`config.mk`:
```
export PLATFORM = asap7
export DESIGN_NAME = alu_cmd_ctrl
export DESIGN_NICKNAME = d
export VERILOG_FILES = /design/src/rtl/alu_pkg.sv /design/src/rtl/alu_8bit.sv /design/src/rtl/alu_cmd_ctrl.sv
export SDC_FILE = /design/constraint.sdc
export NUM_CORES = 1
export LEC_CHECK = 0
export CAP_MARGIN = 20
export CORE_MARGIN = 1
export CORE_UTILIZATION = 45
export CORNER = WC
export DETAILED_ROUTE_END_ITERATION = 7
export DONT_BUFFER_PORTS = 1
export GPL_ROUTABILITY_DRIVEN = 1
export PLACE_DENSITY = 0.73
export SYNTH_ARGS = -nofsm -noshare
export SYNTH_HDL_FRONTEND = slang
export SYNTH_HIERARCHICAL = 1
export SYNTH_MINIMUM_KEEP_SIZE = 0
export SYNTH_SLANG_ARGS = --single-unit
export TNS_END_PERCENT = 30
```
`constraint.sdc`:
```
# times in ps, capacitances in fF
create_clock -name clk -period 780 [get_ports clk]
set_input_delay 39 -clock clk [delete_from_list [all_inputs] [get_ports clk]]
set_output_delay 39 -clock clk [all_outputs]
set_load 0.5 [all_outputs]
```
`src/rtl/alu_pkg.sv`:
```
// Shared definitions for the ALU command controller: opcodes, flag bit
// positions inside the 4-bit {C,Z,V,N} vector, and the controller state type.
// Imported by alu_8bit and alu_cmd_ctrl.
package alu_pkg;

  localparam logic [2:0] OP_ADD  = 3'b000;
  localparam logic [2:0] OP_SUB  = 3'b001;
  localparam logic [2:0] OP_AND  = 3'b010;
  localparam logic [2:0] OP_OR   = 3'b011;
  localparam logic [2:0] OP_XOR  = 3'b100;
  localparam logic [2:0] OP_LAST = 3'b100;

  localparam int FLG_C = 3;
  localparam int FLG_Z = 2;
  localparam int FLG_V = 1;
  localparam int FLG_N = 0;

  typedef enum logic [1:0] {
    IDLE = 2'd0,
    EXEC = 2'd1,
    RESP = 2'd2
  } state_e;

endpackage

```
`src/rtl/alu_8bit.sv`:
```
// Purpose : combinational 8-bit ALU (ADD, SUB, AND, OR, XOR) with C/Z/V/N flags.
// Latency : 0 cycles, purely combinational.
// Backpr. : none; output follows inputs.
// Ports   : A, B operands; sel opcode; R result; C carry/borrow, Z zero,
//           V signed overflow, N sign. Unknown opcodes give R=0, C=V=0.
module alu_8bit
  import alu_pkg::*;
(
  input  logic [7:0] A,
  input  logic [7:0] B,
  input  logic [2:0] sel,
  output logic [7:0] R,
  output logic       C,
  output logic       Z,
  output logic       V,
  output logic       N
);

  logic [8:0] sum;
  logic [8:0] diff;

  always_comb begin
    sum  = {1'b0, A} + {1'b0, B};
    // Bit 8 of the 9-bit difference is the borrow (A < B unsigned).
    diff = {1'b0, A} - {1'b0, B};
    R = '0;
    C = 1'b0;
    V = 1'b0;
    case (sel)
      OP_ADD: begin
        R = sum[7:0];
        C = sum[8];
        V = (A[7] == B[7]) && (sum[7] != A[7]);
      end
      OP_SUB: begin
        R = diff[7:0];
        C = diff[8];
        V = (A[7] != B[7]) && (diff[7] != A[7]);
      end
      OP_AND: R = A & B;
      OP_OR:  R = A | B;
      OP_XOR: R = A ^ B;
      default: R = '0;
    endcase
    Z = (R == 8'h00);
    N = R[7];
  end

endmodule

```
`src/rtl/alu_cmd_ctrl.sv`:
```
// Purpose : command-side initiator for alu_8bit with accumulator and sticky flags.
// Latency : command accepted in cycle t -> rsp_valid in cycle t+2; >=3 cycles/command.
// Backpr. : response held stable while rsp_ready=0; cmd_ready low until it drains.
// Ports   : cmd_valid/cmd_ready/cmd_op/cmd_a/cmd_b/cmd_use_acc command channel;
//           rsp_valid/rsp_ready/rsp_r/rsp_flags/rsp_err response channel;
//           acc accumulator, sticky_flags OR-accumulated {C,Z,V,N}, clr_sticky clear.
module alu_cmd_ctrl
  import alu_pkg::*;
#(
  parameter logic [7:0] ACC_INIT = 8'h00,
  parameter bit         ACC_WB   = 1'b1
) (
  input  logic       clk,
  input  logic       rst_n,
  input  logic       cmd_valid,
  output logic       cmd_ready,
  input  logic [2:0] cmd_op,
  input  logic [7:0] cmd_a,
  input  logic [7:0] cmd_b,
  input  logic       cmd_use_acc,
  output logic       rsp_valid,
  input  logic       rsp_ready,
  output logic [7:0] rsp_r,
  output logic [3:0] rsp_flags,
  output logic       rsp_err,
  output logic [7:0] acc,
  output logic [3:0] sticky_flags,
  input  logic       clr_sticky
);

  state_e     state_q, state_d;
  logic       cmd_ready_q, cmd_ready_d;
  logic       rsp_valid_q, rsp_valid_d;
  logic [7:0] op_a_q, op_a_d;
  logic [7:0] op_b_q, op_b_d;
  logic [2:0] op_sel_q, op_sel_d;
  logic       use_acc_q, use_acc_d;
  logic       err_q, err_d;
  logic [7:0] rsp_r_q, rsp_r_d;
  logic [3:0] rsp_flags_q, rsp_flags_d;
  logic       rsp_err_q, rsp_err_d;
  logic [7:0] acc_q, acc_d;
  logic [3:0] sticky_q, sticky_d;

  logic [7:0] alu_r;
  logic       alu_c, alu_z, alu_v, alu_n;
  logic [3:0] alu_flags;
  logic       exec_legal;

  // The ALU only ever sees the latched operands, so cmd_* may change freely
  // once the command has been taken.
  alu_8bit u_alu (
    .A   (op_a_q),
    .B   (op_b_q),
    .sel (op_sel_q),
    .R   (alu_r),
    .C   (alu_c),
    .Z   (alu_z),
    .V   (alu_v),
    .N   (alu_n)
  );

  always_comb begin
    alu_flags        = '0;
    alu_flags[FLG_C] = alu_c;
    alu_flags[FLG_Z] = alu_z;
    alu_flags[FLG_V] = alu_v;
    alu_flags[FLG_N] = alu_n;
  end

  assign exec_legal = (state_q == EXEC) && !err_q;

  always_comb begin
    state_d     = state_q;
    op_a_d      = op_a_q;
    op_b_d      = op_b_q;
    op_sel_d    = op_sel_q;
    use_acc_d   = use_acc_q;
    err_d       = err_q;
    rsp_r_d     = rsp_r_q;
    rsp_flags_d = rsp_flags_q;
    rsp_err_d   = rsp_err_q;
    acc_d       = acc_q;

    unique case (state_q)
      IDLE: begin
        if (cmd_valid && cmd_ready_q) begin
          op_a_d    = cmd_use_acc ? acc_q : cmd_a;
          op_b_d    = cmd_b;
          op_sel_d  = cmd_op;
          use_acc_d = cmd_use_acc;
          err_d     = (cmd_op > OP_LAST);
          state_d   = EXEC;
        end
      end
      EXEC: begin
        if (err_q) begin
          rsp_r_d     = '0;
          rsp_flags_d = '0;
          rsp_err_d   = 1'b1;
        end else begin
          rsp_r_d     = alu_r;
          rsp_flags_d = alu_flags;
          rsp_err_d   = 1'b0;
          if (ACC_WB || use_acc_q) begin
            acc_d = alu_r;
          end
        end
        state_d = RESP;
      end
      RESP: begin
        if (rsp_ready) begin
          state_d = IDLE;
        end
      end
      default: state_d = IDLE;
    endcase

    // A clear coinciding with a legal EXEC keeps that command's flags.
    sticky_d = (clr_sticky ? 4'b0000 : sticky_q) | (exec_legal ? alu_flags : 4'b0000);

    // Handshake outputs are registered from the next state.
    cmd_ready_d = (state_d == IDLE);
    rsp_valid_d = (state_d == RESP);
  end

  always_ff @(posedge clk or negedge rst_n) begin
    if (!rst_n) begin
      state_q     <= IDLE;
      cmd_ready_q <= 1'b0;
      rsp_valid_q <= 1'b0;
      op_a_q      <= '0;
      op_b_q      <= '0;
      op_sel_q    <= '0;
      use_acc_q   <= 1'b0;
      err_q       <= 1'b0;
      rsp_r_q     <= '0;
      rsp_flags_q <= '0;
      rsp_err_q   <= 1'b0;
      acc_q       <= ACC_INIT;
      sticky_q    <= '0;
    end else begin
      state_q     <= state_d;
      cmd_ready_q <= cmd_ready_d;
      rsp_valid_q <= rsp_valid_d;
      op_a_q      <= op_a_d;
      op_b_q      <= op_b_d;
      op_sel_q    <= op_sel_d;
      use_acc_q   <= use_acc_d;
      err_q       <= err_d;
      rsp_r_q     <= rsp_r_d;
      rsp_flags_q <= rsp_flags_d;
      rsp_err_q   <= rsp_err_d;
      acc_q       <= acc_d;
      sticky_q    <= sticky_d;
    end
  end

  assign cmd_ready    = cmd_ready_q;
  assign rsp_valid    = rsp_valid_q;
  assign rsp_r        = rsp_r_q;
  assign rsp_flags    = rsp_flags_q;
  assign rsp_err      = rsp_err_q;
  assign acc          = acc_q;
  assign sticky_flags = sticky_q;

endmodule

```
==> flow_metrics.py, run 1 <==
metrics = {
    "final_layout": {
        "area_growth_pct": 11.2,
        "fin_util": 0.516,
        "fin_nets": 497,
        "drive_above_1_share": 0.316,
        "seqCellArea_um2": 18.2,
        "stdcell_area_um2": 58.7,
        "num-fill-cells": 560,
        "mostFrequentLayoutCells": "INVx1, DFFASRHQNx1, TIEHIx1, AO21x1, BUFx2",
        "antenna_cells": 0,
        "multiInputGateArea_um2": 28.3,
        "final_common_cell": "INVx1",
    },
    "yosys": {
        "synth_cell_types": 49,
        "syn_inst": 401,
        "ys_ff_latch": 48,
        "yosys.area.top_type": "DFFASRHQNx1",
        "seq_area_frac_synth": 0.345,
        "netlist.area_leader.share": 0.345,
        "synthesis.area_um2": 52.8,
        "ys_async_sr_fraction": 1.00,
        "synth_flop_cell": "DFFASRHQNx1",
        "synth_area_leaders": "DFFASRHQNx1, AO21x1, INVx1, OA31x2, NOR2x1",
        "yosys_warnings": 33,
        "avgSynthCellArea_um2": 0.132,
    },
    "die": {
        "die_w_um": 12.8,
        "die-area_um2": 165,
        "ios": 52,
        "fp-row-count": 39,
        "coreArea_um2": 114,
        "initial_core_util": 0.464,
        "die_y_um": 12.8,
    },
    "setup_path": {
        "worst_ep_required_time_ps": 835,
        "critPathCaptureType": "register",
        "r2r-start": "op_a_q[0]",
        "crit_family": "compound AO/OA/AOI/OAI gates",
        "cpMaxStageDelayCell": "DFFASRHQNx1",
        "crit_top_cell": "INVx1",
        "crit_path_start_kind": "register",
        "critical_path_buf_inv_count": 3,
        "worstPathArrival_ps": 737,
        "cp_slowest_stage_delay_ps": 105,
        "worstSetupStartpoint": "op_a_q[0]",
        "critical_path_class": "reg2reg",
        "cp_max_fo": 7,
        "path_cells": "INVx1 > INVx1 > AND2x2 > FAx1 > INVx1 > AO221x2 > AO222x2 > AND3x1 > OR3x1 > AOI21x1 > AND4x2 > AO22x2",
    },
    "global_routing": {
        "gr-usage-m3": 0.158,
        "grt_util_all_layers": 0.0811,
        "busiest_layer": "M2",
        "globalRoutem4Util": 0.0216,
        "grt_max_degree": 49,
        "overflow": 0,
        "use_m2": 0.204,
        "grt_pass1_wl_um": 1730,
        "grt_pass1_vias": 3436,
    },
    "clocking": {
        "cts_tree": "done",
        "cts_setup_buffers": 0,
        "clock_latency_ps": 83,
        "cts_buffer_depth": 2,
        "cts.sinks": 48,
        "cts_inserted_buffers": 5,
        "h-tree-depth": 2,
        "cts.clk_slew.worst_paths_ps": 41,
        "clock-root-buffer": "BUFx4",
    },
    "status": {
        "status": "complete, but fails checks",
        "violations": "negative hold slack",
    },
    "timing": {
        "hold_ws_ps": -0.104,
        "timing.fmax_mhz": 1460,
        "hold_violations": 1,
        "tns_ps": 0,
        "fin_worst_skew_ps": 6.40,
        "tightest_slew_ps": 186,
        "setup_viol": 0,
        "period_share": 0.875,
        "rsz0062_at_grt": "false",
        "maxSlewHeadroom": 0.419,
        "period_needed_ps": 683,
        "slew_violations": 0,
    },
    "detailed_routing": {
        "first_pass_iters": 4,
        "drt-initial-drc-count": 95,
        "ant_nets": 0,
        "route.detailed.drc": 0,
        "wl_per_cell_um": 2.03,
        "vias": 4013,
        "routed_via_density": 7.31,
        "routed_wl_um": 1120,
    },
    "flow_run": {
        "cap_violations": 0,
    },
    "place": {
        "gp_congestion": 0.561,
        "portBuffers": 0,
        "post_dp_cell_area_um2": 54.5,
        "dpl.hpwl_um": 843,
    },
    "min_path": {
        "hold_path.class": "in2async",
    },
    "power": {
        "power_density_nw_per_um2": 7820,
        "vdd_drop_max_mv": 3.35,
        "cellLeakagePower_nw": 524,
    },
}
[where the power goes]
part           total (mW)  internal [mW]  leakage [nW]  switching, mW
Clock              0.0339         0.0162          15.9         0.0176
Combinational       0.321          0.149           401          0.172
Sequential          0.104         0.0881           107         0.0155
Total               0.459          0.253           524          0.205
[final cells by class]
type,instances,share of cell area
Multi-Input combinational cell,244,0.482
Clock buffer,7,0.0147
Sequential cell,48,0.310
Tap cell,78,0.0388
Clock inverter,1,0.00124
Tie cell,48,0.0358
Inverter,79,0.0599
Timing Repair Buffer,44,0.0572
[repair_timing]
item                                   4_1_cts  5_1_grt
endpoints found under the hold margin       73        1
hold buffers                                41        1
setup endpoints to repair                    0        0
[metrics by stage]
stage,cells,hold WS [ps],worst slack (ps),power (mW)
floorplan,448,10.8,147,0.403
CTS,548,0.334,100,0.457
detailed placement,499,12.3,106,0.417
global route,549,0.410,77.1,0.477
global placement,499,11.9,123,0.413
finish,549,-0.104,97.4,0.459
[logic make-up after synthesis]
group | after synthesis | synth area share
flip-flops | 48 | 0.345
buffers and inverters | 108 | 0.118
AND/OR/NAND/NOR | 99 | 0.185
adder cells (fa/ha/maj) | 15 | 0.0401
AO/OA/AOI/OAI | 118 | 0.274
XOR/XNOR | 12 | 0.0373
other | 1 | 0.000829
[synth_stat cells (all sizes together) (6+ instances only)]
cell type and count:
AO32 7, OR3 7, BUF 29, OA21 10, AND2 17, MAJ 13, DFFASRHQN 48, XNOR2 6
OAI21 6, AND3 11, OR4 6, AND4 9, NAND2 7, AO21 43, OA211 7, OA31 10
NOR2 20, AO22 11, INV 79, XOR2 6, AND5 13, AOI21 11
[worst paths after layout]
check,cells past startpoint,end,slack (ps)
max in group asynchronous,3,acc[0],734
max,12,rsp_flags[2],97
min reg2reg,1,op_a_q[0],81
min in group clk,3,sticky_flags[3],2
min,3,rsp_r[7],-0.1
max reg2reg,12,rsp_flags[2],97
[state kept, by name (all words and copies together) (netlist names)]
signal	cells
err_q	1
op_a_q	8
sticky_flags	4
state_q	1
op_sel_q	3
rsp_valid	1
acc	8
rsp_flags	4
cmd_ready	1
rsp_r	8
rsp_err	1
op_b_q	8
[worst register-to-register path, delay by kind of cell, from the launching register on]
kind | cells | stage delay (ps)
compound gates | 4 | 188
buf+inv | 3 | 122
simple gates | 4 | 173
flops | 1 | 105
fa+ha+maj | 1 | 68
[routing by layer]
metal | wire length, µm | vias up
M7 | 0 | -
M6 | 0 | 0
M5 | 30 | 0
M4 | 141 | 35
M3 | 536 | 324
M2 | 407 | 2186
M1 | - | 1468
Power figures use the tool's default switching activity.
==> run 2: changes to the inputs <==
--- a/config.mk
+++ b/config.mk
@@ -7,7 +7,8 @@
 export LEC_CHECK = 0
 export CAP_MARGIN = 20
-export CORE_MARGIN = 1
+export CORE_MARGIN = 2
 export CORE_UTILIZATION = 45
 export CORNER = WC
+export CTS_CLUSTER_SIZE = 16
 export DETAILED_ROUTE_END_ITERATION = 7
 export DONT_BUFFER_PORTS = 1
==> constraint.sdc (replaced) <==
# times in ps, capacitances in fF
create_clock -name clk -period 780 [get_ports clk]
set_input_delay 39 -clock clk [delete_from_list [all_inputs] [get_ports clk]]
set_output_delay 39 -clock clk [all_outputs]
set_load 5 [all_outputs]
==> run 2 against run 1 <==
- the flow now finishes without violations
- clock skew increased by 0.52 ps
- routed wire length increased by 7.3%
- non-clock buffer count decreased by 6
- flip-flop and latch count unchanged
- die area increased by 34%
- hold slack improved by 0.57 ps
- register-to-register slack about the same
- power increased by 4.0%
- sequential share of layout area increased by 0.31 points
- cell count decreased by 1.1%
- count of clock-buffer cells in the layout decreased by 2
- first-iteration DRC count increased by 23%
- largest power group unchanged
==> flow_metrics.py, run 2 (synthesis results as in run 1) <==
metrics = {
    "status": {
        "status": "finished, final reports clean",
    },
    "die": {
        "coreArea_um2": 113,
        "die_w_um": 14.8,
        "fp-row-count": 39,
        "initial_core_util": 0.466,
        "die_y_um": 14.8,
        "ios": 52,
        "die-area_um2": 220,
    },
    "power": {
        "cellLeakagePower_nw": 507,
        "p_sw_mw": 0.230,
        "intPower_mw": 0.246,
        "vdd_drop_max_mv": 3.89,
        "power_density_nw_per_um2": 8210,
        "pwr-share-comb": 0.718,
        "pwr-share-clk": 0.064,
        "pwr-share-seq": 0.218,
        "power_mw": 0.477,
        "swShare": 0.483,
    },
    "detailed_routing": {
        "ant_nets": 0,
        "wl_per_cell_um": 2.20,
        "route.detailed.drc": 0,
        "vias": 3969,
        "first_pass_iters": 4,
        "routed_wl_um": 1200,
        "drt-initial-drc-count": 117,
        "routed_via_density": 7.31,
    },
    "global_routing": {
        "grt_max_degree": 49,
        "grt_pass1_wl_um": 1840,
        "overflow": 0,
        "grt_pass1_vias": 3482,
        "grt_util_all_layers": 0.0628,
    },
    "setup_path": {
        "critical_path_class": "reg2reg",
        "r2r_end": "sticky_flags[2]",
        "crit_path_start_kind": "register",
        "cp_max_fo": 8,
        "critPathCaptureType": "register",
        "worstPathArrival_ps": 739,
        "r2r-start": "op_a_q[1]",
        "reg2regPathDepth": 11,
        "rrSetupSlack_ps": 98,
        "worst_ep_required_time_ps": 838,
    },
    "clocking": {
        "cts.clk_slew.worst_paths_ps": 46,
        "cts.sinks": 48,
        "cts_tree": "done",
        "clock_latency_ps": 86,
        "h-tree-depth": 2,
        "clock-root-buffer": "BUFx4",
        "cts_setup_buffers": 0,
        "cts_inserted_buffers": 5,
        "cts_buffer_depth": 2,
    },
    "final_layout": {
        "final_common_cell": "INVx1",
        "num-fill-cells": 579,
        "drive_above_1_share": 0.308,
        "area_growth_pct": 10.1,
        "stdcell_area_um2": 58.1,
        "mostFrequentLayoutCells": "INVx1, DFFASRHQNx1, TIEHIx1, AO21x1, BUFx2",
        "fin_nets": 491,
        "antenna_cells": 0,
        "fin_util": 0.513,
    },
    "timing": {
        "tightest_slew_ps": 216,
        "hold_violations": 0,
        "maxSlewHeadroom": 0.325,
        "setup_slack_ps": 98.1,
        "fin_worst_skew_ps": 6.92,
        "rsz0062_at_grt": "false",
        "timing.fmax_mhz": 1470,
        "period_share": 0.874,
        "slew_violations": 0,
        "period_needed_ps": 682,
        "setup_viol": 0,
        "tns_ps": 0,
    },
    "min_path": {
        "hold_path_startpoint": "cmd_a[6]",
        "hold_path_depth": 4,
        "hold_path.class": "in2reg",
        "worstHoldEndpoint": "op_a_q[6]",
    },
    "place": {
        "dpl.hpwl_um": 928,
        "portBuffers": 0,
        "gp_congestion": 0.583,
        "place_ws_ps": 107,
        "post_dp_cell_area_um2": 54.5,
    },
    "flow_run": {
        "cap_violations": 0,
    },
}
run 2: changes by cell type in the layout (fill, tap and decap cells not counted), sizes merged:
cell / previous run / this run
INV: 80 / 82
BUF: 51 / 43
run 2: area by class of cell:
| type | count | area [µm²] | area share |
|---|---|---|---|
| well taps | 78 | 2.27 | 0.0392 |
| multi-input cells | 244 | 28.3 | 0.487 |
| inverters | 79 | 3.51 | 0.0605 |
| flip-flops and latches | 48 | 18.2 | 0.313 |
| clock inverters | 3 | 0.277 | 0.00477 |
| clock buffers | 5 | 0.510 | 0.00879 |
| tie cells | 48 | 2.10 | 0.0361 |
| repair buffers | 38 | 2.92 | 0.0502 |
run 2: critical path: stages, from the launching register on:
cell and delay, ps:
DFFASRHQNx1 102, INVx1 68, INVx1 52, FAx1 78
INVx1 36, AO221x2 66, AO222x2 66, AND3x1 27
OR3x1 48, AOI21x1 22, AND4x2 54, AO22x2 34
run 2: power by group through the flow:
stage	Sequential (mW)	Combinational [mW]	Clock, mW
global placement	0.105	0.331	0
global route	0.105	0.359	0.0322
detailed placement	0.105	0.335	0
floorplan	0.100	0.325	0
finish	0.104	0.342	0.0307
CTS	0.104	0.341	0.0307
run 2: repair_timing:
action / in CTS / in global routing
hold buffers: 36 / 0
setup endpoints to repair: 0 / 0
endpoints found under the hold margin: 72 / 0
run 2: worst max-delay path by stage:
stage               from  depth (start not counted)  slack, ps               to
2_1_floorplan  op_a_q[0]                         13        146  sticky_flags[2]
3_5_place_dp   op_a_q[1]                         11        107     rsp_flags[2]
6_report       op_a_q[1]                         11         98  sticky_flags[2]
3_3_place_gp   op_a_q[0]                         12        123     rsp_flags[2]
4_1_cts        op_a_q[1]                         11        101  sticky_flags[2]
5_1_grt        op_a_q[1]                         11         71     rsp_flags[2]
run 2: layer usage:
metal,track usage,vias up,routed length (µm)
M7,0,-,0
M6,0,0,0
M5,0.0123,0,35
M4,0.0201,32,148
M3,0.127,299,587
M2,0.146,2180,424
M1,-,1458,-
run 2: metrics by stage:
| step | hold slack, ps | cells |
|---|---|---|
| after CTS | 0.652 | 543 |
| after floorplan | 10.8 | 448 |
| after detailed placement | 12.8 | 499 |
| after global routing | 1.32 | 543 |
| final | 0.463 | 543 |
| after global placement | 12.5 | 499 |
==> run 3: changes to the inputs <==
==> constraint.sdc (replaced) <==
# times in ps, capacitances in fF
create_clock -name clk -period 780 [get_ports clk]
set_input_delay 156 -clock clk [delete_from_list [all_inputs] [get_ports clk]]
set_output_delay 156 -clock clk [all_outputs]
set_load 5 [all_outputs]
==> run 3 against run 2 <==
- combinational power fell by 1%
- critical path type unchanged
- die area did not move
- power fell by 0.85%
- final area fell by 4.6%
- largest power group unchanged
- routed wire length fell by 4.2%
- non-clock buffer count fell by 36
- clock skew fell by 0.075 ps
==> flow_metrics.py, run 3 (synthesis results as in run 1) <==
metrics = {
    "final_layout": {
        "stdcell_area_um2": 55.4,
        "mostFrequentLayoutCells": "INVx1, DFFASRHQNx1, TIEHIx1, AO21x1, NOR2x1",
        "area_growth_pct": 5.00,
        "antenna_cells": 0,
        "final_cells": 507,
        "num-fill-cells": 564,
        "drive_above_1_share": 0.249,
        "final_common_cell": "INVx1",
        "fin_nets": 455,
    },
    "status": {
        "status": "finished, final reports clean",
    },
    "setup_path": {
        "worstPathArrival_ps": 737,
        "crit_top_cell": "INVx1",
        "critPathCaptureType": "register",
        "path_cells": "INVx1 > INVx1 > AND2x2 > FAx1 > INVx1 > AO221x2 > AO222x2 > AND3x1 > OR3x1 > AOI21x1 > AND4x2 > AO22x2",
        "cp_slowest_stage_delay_ps": 106,
        "worst_ep_required_time_ps": 836,
        "crit_path_start_kind": "register",
        "cp_max_fo": 7,
        "critical_path_class": "reg2reg",
        "cpMaxStageDelayCell": "DFFASRHQNx1",
    },
    "clocking": {
        "cts_buffer_depth": 2,
        "holdBufCountCts": 0,
        "clock_latency_ps": 85,
        "cts_setup_buffers": 0,
        "cts.clk_slew.worst_paths_ps": 44,
        "cts_inserted_buffers": 5,
        "clock-root-buffer": "BUFx4",
        "h-tree-depth": 2,
        "cts.sinks": 48,
        "cts_tree": "done",
        "cts_resized": 0,
    },
    "place": {
        "gp_congestion": 0.582,
        "place_ws_ps": 108,
        "dpl.cell_count": 499,
        "dpl.hpwl_um": 921,
        "portBuffers": 0,
        "post_dp_cell_area_um2": 54.5,
    },
    "power": {
        "power_density_nw_per_um2": 8540,
        "cellLeakagePower_nw": 467,
        "pwr-share-clk": 0.068,
        "vdd_drop_max_mv": 4.02,
        "pwr-share-seq": 0.219,
        "intPower_mw": 0.246,
        "pwr-share-comb": 0.712,
        "power_mw": 0.473,
        "swShare": 0.479,
        "p_sw_mw": 0.227,
    },
    "timing": {
        "period_needed_ps": 681,
        "period_share": 0.873,
        "setup_viol": 0,
        "slew_violations": 0,
        "tns_ps": 0,
        "hold_violations": 0,
        "timing.fmax_mhz": 1470,
        "tightest_slew_ps": 215,
        "setup_slack_ps": 99.2,
        "fin_worst_skew_ps": 6.85,
        "rsz0062_at_grt": "false",
        "maxSlewHeadroom": 0.328,
    },
    "detailed_routing": {
        "wl_m4_um": 132,
        "vias": 3855,
        "wl_m2_um": 438,
        "routed_wl_um": 1150,
        "wl_per_cell_um": 2.26,
        "first_pass_iters": 4,
        "routed_via_density": 7.60,
        "route.detailed.drc": 0,
        "routed-wl-m3_um": 533,
        "ant_nets": 0,
        "drt-initial-drc-count": 139,
    },
    "die": {
        "fp-row-count": 39,
        "initial_core_util": 0.466,
        "die_y_um": 14.8,
        "die_w_um": 14.8,
        "ios": 52,
        "coreArea_um2": 113,
        "die-area_um2": 220,
    },
    "global_routing": {
        "grt_pass1_wl_um": 1730,
        "grt_pass1_vias": 3363,
        "overflow": 0,
        "grt_max_degree": 49,
        "grt_util_all_layers": 0.0594,
    },
    "min_path": {
        "hold_path.class": "in2async",
    },
    "flow_run": {
        "cap_violations": 0,
    },
}
-- run 3: path summary, 6_finish.rpt --
path	from	endpoint	slack, ps	cells after the start
setup / recovery	op_a_q[0]	sticky_flags[2]	99	12
hold reg to reg	op_a_q[0]	op_a_q[0]	81	1
max in group asynchronous	rst_n	op_sel_q[1]	722	0
min in group clk	rsp_ready	rsp_valid	79	2
setup reg to reg	op_a_q[0]	sticky_flags[2]	99	12
hold / removal	rst_n	rsp_r[7]	29	0
-- run 3: area by class of cell --
type / count / area, µm² / area share
Clock buffer: 6 / 0.685 / 0.0124
Clock inverter: 2 / 0.175 / 0.00316
Inverter: 79 / 3.51 / 0.0634
Multi-Input combinational cell: 244 / 28.3 / 0.511
Sequential cell: 48 / 18.2 / 0.329
Tap cell: 78 / 2.27 / 0.0411
Tie cell: 48 / 2.10 / 0.0379
Timing Repair Buffer: 2 / 0.146 / 0.00263
-- run 3: stage by stage --
| stage | hold slack (ps) | util |
|---|---|---|
| final | 28.8 | 0.489 |
| after global routing | 24.7 | 0.489 |
| after CTS | 30.4 | 0.489 |
| after detailed placement | 82.7 | 0.482 |
| after global placement | 81.3 | 0.482 |
| after floorplan | 78.9 | - |
-- run 3: power groups by stage --
stage | Sequential (mW) | Combinational [mW] | Clock [mW]
2_1_floorplan | 0.100 | 0.325 | 0
3_3_place_gp | 0.105 | 0.331 | 0
3_5_place_dp | 0.105 | 0.335 | 0
4_1_cts | 0.104 | 0.335 | 0.0326
5_1_grt | 0.105 | 0.351 | 0.0341
6_report | 0.104 | 0.337 | 0.0324
-- run 3: worst max-delay path: cells and delay by family (launching register included) --
family / cells / cell delay, ps
buffers and inverters: 3 / 120
and+or+nand+nor: 4 / 171
DFF: 1 / 106
AOI/OAI and AO/OA: 4 / 188
adders and majority gates: 1 / 67
-- run 3: routing by layer --
metal | share of wire | global-route usage | vias to the layer above
M7 | 0 | 0 | -
M6 | 0 | 0 | 0
M5 | 0.036 | 0.0146 | 0
M4 | 0.12 | 0.0213 | 39
M3 | 0.47 | 0.114 | 295
M2 | 0.38 | 0.140 | 2137
M1 | - | - | 1384
